===== src/rtl/sum_activity_monitor.sv =====
// sum_activity_monitor: per-window toggle, sum and peak-toggle activity monitor.
// Peak tracking is built only when SUM_ACTIVITY_PEAK_EN is defined.
module sum_activity_monitor #(
  parameter int DATA_W  = 5,
  parameter int WIN_LEN = 16,
  parameter int CNT_W   = 16,
  localparam int PEAK_W = $clog2(DATA_W + 1)
) (
  input  logic              clk,
  input  logic              rst_n,
  input  logic              in_valid,
  input  logic [DATA_W-1:0] in_data,
  output logic              in_ready,
  output logic              out_valid,
  input  logic              out_ready,
  output logic [CNT_W-1:0]  out_toggles,
  output logic [CNT_W-1:0]  out_total,
  output logic [PEAK_W-1:0] out_peak
);

  localparam int WC_W = $clog2(WIN_LEN);

  typedef enum logic {
    ACCUM,
    HOLD
  } state_t;

  state_t state;

  logic [DATA_W-1:0] prev;
  logic [WC_W-1:0]   cnt;
  logic [CNT_W-1:0]  tog_acc;
  logic [CNT_W-1:0]  sum_acc;
  logic [CNT_W-1:0]  tog_q;
  logic [CNT_W-1:0]  sum_q;

  logic [PEAK_W-1:0] d;
  logic [CNT_W:0]    tog_wide;
  logic [CNT_W-1:0]  tog_nxt;
  logic [CNT_W-1:0]  sum_nxt;
  logic              accept;
  logic              last;

  function automatic logic [PEAK_W-1:0] popcnt(
    input logic [DATA_W-1:0] v
  );
    logic [PEAK_W-1:0] n;
    n = '0;
    for (int i = 0; i < DATA_W; i++) begin
      n = n + PEAK_W'(v[i]);
    end
    return n;
  endfunction

  assign in_ready  = (state == ACCUM);
  assign out_valid = (state == HOLD);
  assign accept    = in_valid && in_ready;
  assign last      = (cnt == WC_W'(WIN_LEN - 1));

  // One extra carry bit detects toggle overflow for saturation.
  always_comb begin
    d        = popcnt(in_data ^ prev);
    tog_wide = {1'b0, tog_acc} + (CNT_W + 1)'(d);
    tog_nxt  = tog_wide[CNT_W] ? '1 : tog_wide[CNT_W-1:0];
    sum_nxt  = sum_acc + CNT_W'(in_data);
  end

  always_ff @(posedge clk or negedge rst_n) begin
    if (!rst_n) begin
      state   <= ACCUM;
      prev    <= '0;
      cnt     <= '0;
      tog_acc <= '0;
      sum_acc <= '0;
      tog_q   <= '0;
      sum_q   <= '0;
    end else begin
      unique case (state)
        ACCUM: begin
          if (accept) begin
            prev <= in_data;
            if (last) begin
              tog_q   <= tog_nxt;
              sum_q   <= sum_nxt;
              tog_acc <= '0;
              sum_acc <= '0;
              cnt     <= '0;
              state   <= HOLD;
            end else begin
              tog_acc <= tog_nxt;
              sum_acc <= sum_nxt;
              cnt     <= cnt + WC_W'(1);
            end
          end
        end
        HOLD: begin
          if (out_ready) begin
            state <= ACCUM;
          end
        end
        default: state <= ACCUM;
      endcase
    end
  end

  assign out_toggles = tog_q;
  assign out_total   = sum_q;

`ifdef SUM_ACTIVITY_PEAK_EN
  logic [PEAK_W-1:0] peak_acc;
  logic [PEAK_W-1:0] peak_q;
  logic [PEAK_W-1:0] peak_nxt;

  assign peak_nxt = (d > peak_acc) ? d : peak_acc;

  always_ff @(posedge clk or negedge rst_n) begin
    if (!rst_n) begin
      peak_acc <= '0;
      peak_q   <= '0;
    end else if (accept) begin
      if (last) begin
        peak_q   <= peak_nxt;
        peak_acc <= '0;
      end else begin
        peak_acc <= peak_nxt;
      end
    end
  end

  assign out_peak = peak_q;
`else
  assign out_peak = '0;
`endif

endmodule


===== config.mk =====
export PLATFORM = asap7
export DESIGN_NAME = sum_activity_monitor
export DESIGN_NICKNAME = d
export VERILOG_FILES = /design/src/rtl/sum_activity_monitor.sv
export SDC_FILE = /design/constraint.sdc
export NUM_CORES = 1
export LEC_CHECK = 0
export ABC_AREA = 1
export BUFFER_PORTS_ARGS = -buffer_cell BUFx2_ASAP7_75t_R
export CAP_MARGIN = 20
export CORE_ASPECT_RATIO = 0.5
export CORE_UTILIZATION = 55
export CORNER = TC
export DETAILED_ROUTE_END_ITERATION = 16
export GPL_TIMING_DRIVEN = 1
export PLACE_DENSITY = 0.77
export SYNTH_ARGS = -nofsm -noshare
export SYNTH_HDL_FRONTEND = slang
export SYNTH_SLANG_ARGS = --single-unit

===== constraint.sdc =====
# times in ps, capacitances in fF
create_clock -name clk -period 1245 [get_ports clk]
set_input_delay 62.25 -clock clk [delete_from_list [all_inputs] [get_ports clk]]
set_output_delay 62.25 -clock clk [all_outputs]
set_load 5 [all_outputs]

==> metrics.csv, run 1 <==
metric;value;unit
share of the synthesized area in the top cell type;44.4;%
Clock Path Buffers;2;
arrival time at the worst endpoint;563;ps
Synth cell types;29;
Syn. warnings;1;
Mapped Cells;452;
Mean Syn Cell Area;0.140;um2
Final Worst Setup Slack;724;ps
Critical Path RT;1287;ps
Die W;17.2;um
Synth area leaders;DFFASRHQNx1 44%, NOR2x1 11%, INVx1 6.2%, AOI21x1 5.7%, XOR2x2 5.1%;
total power;0.401;mW
flops & latches, synth;74;
ys flop type;DFFASRHQNx1;
Max Cap Viol;0;
I/O pin cnt;46;
Port Buf Inserts;42;
period utilization;41.8;%
Worst-path clk slew;24;ps
multi-input logic area;29.4;um2
Seq. cell area;28.1;um2
design area;71.4;um2
post_cts resized;0;
worst-margin pin slew;229;ps
# DRC;0;
register area share after synthesis;44.4;%
worst IR drop on VDD;0.00161;V
HP Class;input pin to register;
drt wl/cell;1.57;um
area delta synth->final;13.0;%
DRT Pass-1 Iters;3;
vias post-DR;3876;
RSZ-0062 raised after global routing;false;
pre-CTS setup slack;704;ps
Yosys top cell by area;DFFASRHQNx1;
largest net degree at the start of global routing;75;
H-tree levels;3;
Clock Latency Late Sink;63;ps
ys async rst share;100;%
DRT iter0 DRCs;78;
Max Freq;1920;MHz
placed cell areas;69.7;um2
placed cell count;608;
total negative slack;0;ps
Post-Layout Cell Count;623;
core area;110;um2
hold_ws;4.99;ps
static leakage;44.6;nW
Max FO, Critical Path;11;
worst clock skew;4.61;ps
DIE HEIGHT;9.58;um
Routed Antenna Nets;0;
CTS tree;done;
gp weighted congestion;0.549;
Worst Path Class, Setup;register to register;
Layout Utilization;64.8;%
Root Buffer;BUFx4;
cts bufs inserted;9;
Crit. End Element;register;
M4 WL post-DR;80;um
grt total ovfl;0;
FILL cells;610;
Final Hold Fails;0;
global-route wire length before repair;1680;um
max_slew headroom;28.4;%
postcts setup bufs;0;
number of diodes;0;
pins over their slew limit;0;
Detailed Place HPWL;702;um
Starting Density;57.3;%
Vias per Instance;6.22;
minimum clock period;521;ps
Detailed Route WL;979;um
FP Rows;27;
number of global-route vias before repair;3760;
fraction of layout cells with a size suffix above 1;19.0;%
Total GRT Usage;7.96;%
Post-Syn Area;63.2;um2
wire length on M3;466;um
full die area;164;um2
status;completed;
Pwr per Cell Area;5610;nW/um2
Sink Count;74;
hold_buf cts;0;
wire length on M2;397;um
Final setup violation count;0;
Layout Nets;579;
startpoint types;register;
==> Yosys cell counts, types with 2 or more instances <==
cell	n
AND3x1	10
NOR2x1	78
OA21x2	5
NOR2x2	3
NAND2x1	18
AO22x1	9
INVx1	90
OAI21x1	25
BUFx2	16
OAI22x1	5
AOI21x1	31
XNOR2x2	7
NAND3x1	4
BUFx12f	2
XOR2x2	20
AO21x1	26
AND2x2	9
FAx1	5
DFFASRHQNx1	74
OR3x1	4
AND4x1	3
==> area by class of cell <==
class	instances	share of cell area [%]
inverters	91	5.59
clock inverters	3	0.347
well taps	54	2.20
tie cells	77	4.71
flip-flops and latches	74	39.3
clock buffers	12	2.10
multi-input cells	267	41.1
repair buffers	45	4.65
==> where the power goes <==
group	switching, mW	leakage (nW)	internal, mW
sequential	0.0233	12.1	0.107
combinational	0.136	30.2	0.0863
clock	0.0246	2.21	0.0234
==> layer usage <==
layer | part of all wire (%) | GRT usage, % | vias up
M7 | 0 | 0 | -
M6 | 0 | 0 | 0
M4 | 8.2 | 2.65 | 41
M2 | 41 | 18.1 | 2134
M5 | 3.6 | 2.36 | 0
M1 | - | - | 1529
M3 | 48 | 15.8 | 172
==> worst paths after layout <==
kind	from	end	slack (ps)	depth (start not counted)
min in group asynchronous	rst_n	out_total[1]	50	2
max	prev[1]	tog_acc[4]	724	12
min reg2reg	sum_acc[4]	sum_acc[4]	58	1
max reg2reg	prev[1]	tog_acc[4]	724	12
max in group asynchronous	rst_n	tog_acc[11]	1141	2
min	out_ready	out_valid	5	2
==> registers in the layout, indices dropped and copies added (netlist names) <==
signal       flops
out_valid        1
prev             5
tog_acc         16
cnt              4
out_toggles     16
sum_acc         16
out_total       16
==> worst max-delay path: stages (launching register included) <==
cell and delay [ps]:
DFFASRHQNx1 68, XOR2x2 37, FAx1 81, INVx1 21, FAx1 78, INVx1 22
AOI21x1 18, NAND2x1 12, AOI21x1 39, NAND3x2 26, NOR2x2 45, NOR2x1 33
OAI21x1 17
==> cell usage in the layout (no fill, tap or decap), drive strengths merged <==
master	instances
INV	94
NOR2	81
DFFASRHQN	74
TIEHI	74
BUF	57
AOI21	31
AO21	26
OAI21	25
XOR2	21
NAND2	18
AND3	10
AND2	9
AO22	9
XNOR2	7
OA21	5
OAI22	5
FA	5
NAND3	5
OR3	4
AND4	3
TIELO	3
OA22	1
NOR3	1
AO31	1
==> logic make-up after synthesis <==
family	count (synthesis)	synth area share [%]
adder cells (fa/ha/maj)	5	1.61
buffers and inverters	109	9.00
XOR/XNOR	28	7.13
other	2	0.138
AO/OA/AOI/OAI	103	18.4
flip-flops	74	44.4
AND/OR/NAND/NOR	131	19.4
No activity file was read; power rests on OpenSTA's default activity.
==> run 2: changes to the inputs <==
Settings changed: ABC_AREA 1 to 0.
Clock period 1245 ps to 500 ps, I/O delays scaled along.
==> run 2 against run 1 <==
Against the previous run:
- sequential cell count unchanged
- critical path depth unchanged
- critical path type unchanged
- sequential share of layout area decreased by 1.5 points
- sequential power increased by 150%
- synthesized cell count increased by 1.5%
- fmax increased by 9.4%
- highest routed layer unchanged
- critical endpoint is now out_toggles[14]
==> metrics.csv, run 2 <==
metric;value;unit
wire length on M3;577;um
CP delay by family, top;adder cells;
M4 WL post-DR;148;um
critical path's slowest cell;DFFASRHQNx1;
Seq. cell area;28.1;um2
crit-path cells;XOR2x2 -> FAx1 -> INVx1 -> FAx1 -> AND2x2 -> INVx2 -> FAx1 -> AO22x2 -> NAND2x1 -> OR5x1 -> XNOR2x2 -> AOI22x1;
Starting Density;55.9;%
Max FO, Critical Path;4;
status;completed;
minimum clock period;476;ps
largest net degree at the start of global routing;50;
full die area;167;um2
drt wl/cell;1.86;um
H-tree levels;3;
most used cell, CP;FAx1;
worst IR drop on VDD;0.00350;V
Synth cell types;40;
Layout Utilization;64.2;%
pins over their slew limit;0;
Clock Latency Late Sink;63;ps
period utilization;95.2;%
HP Class;input pin to async pin;
area delta synth->final;14.9;%
Port Buf Inserts;42;
Final setup violation count;0;
Max Cap Viol;0;
ys async rst share;100;%
fraction of layout cells with a size suffix above 1;30.8;%
top post-synthesis cells by count;74 x DFFASRHQNx1, 64 x INVx1, 47 x AO21x1;
Critical Path RT;541;ps
Mean Syn Cell Area;0.141;um2
# DRC;0;
Mapped Cells;459;
Crit. End Element;register;
multi-input logic area;31.7;um2
cts bufs inserted;9;
share of the synthesized area in the top cell type;43.4;%
total negative slack;0;ps
DIE HEIGHT;9.66;um
number of diodes;0;
Yosys top cell by area;DFFASRHQNx1;
static leakage;51.4;nW
gp weighted congestion;0.542;
DRT iter0 DRCs;116;
I/O pin cnt;46;
worst clock skew;4.44;ps
wire length on M2;441;um
Clock Path Buffers;2;
placed cell areas;71.8;um2
peak per-stage delay on the critical path;68;ps
vias post-DR;4597;
Sink Count;74;
number of global-route vias before repair;4232;
Vias per Instance;7.15;
Max Freq;2100;MHz
most frequent cells in the layout;74 x DFFASRHQNx1, 74 x TIEHIx1, 63 x INVx1;
worst-margin pin slew;225;ps
FILL cells;646;
Layout Nets;597;
Final Hold Fails;0;
register area share after synthesis;43.4;%
design area;74.2;um2
Die W;17.3;um
count leader, synth;DFFASRHQNx1;
grt total ovfl;0;
DRT Pass-1 Iters;4;
Post-Syn Area;64.6;um2
Syn. warnings;1;
Synth area leaders;DFFASRHQNx1 43%, AO21x1 6.4%, INVx1 4.3%, OAI21x1 4.2%, OA21x2 3.8%;
Detailed Place HPWL;843;um
startpoint types;register;
max_slew headroom;29.6;%
flops & latches, synth;74;
Total GRT Usage;9.14;%
global-route wire length before repair;1970;um
Detailed Route WL;1200;um
RSZ-0062 raised after global routing;false;
FP Rows;28;
Pwr per Cell Area;13300;nW/um2
crit path buf inv count;2;
Worst-path clk slew;23;ps
total power;0.984;mW
CTS tree;done;
Worst Path Class, Setup;register to register;
hold_ws;1.16;ps
core area;116;um2
arrival time at the worst endpoint;517;ps
ys flop type;DFFASRHQNx1;
Routed Antenna Nets;0;
Root Buffer;BUFx4;
==> run 2: cell count changes after synthesis, moves of 13 or more <==
cell,delta
AND2x2,+14
AND3x1,+13
AO21x1,+21
AOI21x1,-21
INVx1,-26
NOR2x1,-68
OA21x2,+19
==> run 2: cells by family (layout without fill, tap and decap cells) <==
group,count (synthesis),in the layout,share of synthesized area [%]
compound gates,135,135,22.9
simple gates,124,124,17.7
buf+inv,91,144,7.40
flops,74,74,43.4
xor+xnor,25,25,6.23
fa+ha+maj,8,8,2.19
other cells,2,77,0.135
==> run 2: area by class of cell <==
class                   count  share of cell area (%)
clock inverters             1                   0.118
tie cells                  77                    4.54
clock buffers              14                    2.08
multi-input cells         292                    42.7
flip-flops and latches     74                    37.8
inverters                  64                    3.79
repair buffers             65                    6.76
well taps                  56                    2.20
==> run 2: where the power goes <==
part | total (mW) | internal [mW] | leakage, nW | switching, mW
sequential | 0.321 | 0.258 | 12.5 | 0.0629
clock | 0.115 | 0.0558 | 2.00 | 0.0596
combinational | 0.547 | 0.249 | 36.9 | 0.298
total | 0.984 | 0.563 | 51.4 | 0.421
==> run 2: metrics by stage <==
stage                     worst slack, ps  std cells
after floorplan                     -1.13        534
after global placement               15.1        618
after detailed placement             6.28        618
after CTS                            4.11        641
after global routing                 2.82        643
final                                24.1        643
==> run 2: final timing paths <==
path                                start         endpoint  slack, ps  depth (start not counted)
setup / recovery                  prev[1]  out_toggles[14]         24                         12
hold / removal                      rst_n    out_total[12]          1                          1
setup reg to reg                  prev[1]  out_toggles[14]         24                         12
hold reg to reg            out_toggles[2]   out_toggles[2]         57                          1
max in group asynchronous           rst_n     out_total[4]        369                          2
min in group clk               in_data[0]          prev[0]          8                          3
==> run 2: worst reg2reg max path, stage by stage, from the launching register on <==
cell and delay, ps:
DFFASRHQNx1 68, XOR2x2 37, FAx1 67, INVx1 18
FAx1 49, AND2x2 33, INVx2 10, FAx1 34
AO22x2 34, NAND2x1 11, OR5x1 49, XNOR2x2 31
AOI22x1 15
==> run 2: what timing repair did <==
action	in CTS	in global routing
gates resized for setup	0	0
endpoints found under the hold margin	7	0
endpoints found under the setup margin	0	5
hold buffers	8	0
setup buffers	0	2
==> run 2: routing by layer <==
layer | GRT usage [%] | part of all wire [%]
M2 | 21.1 | 37
M3 | 18.3 | 48
M4 | 3.33 | 12
M5 | 1.84 | 2.3
M6 | 0 | 0
M7 | 0 | 0
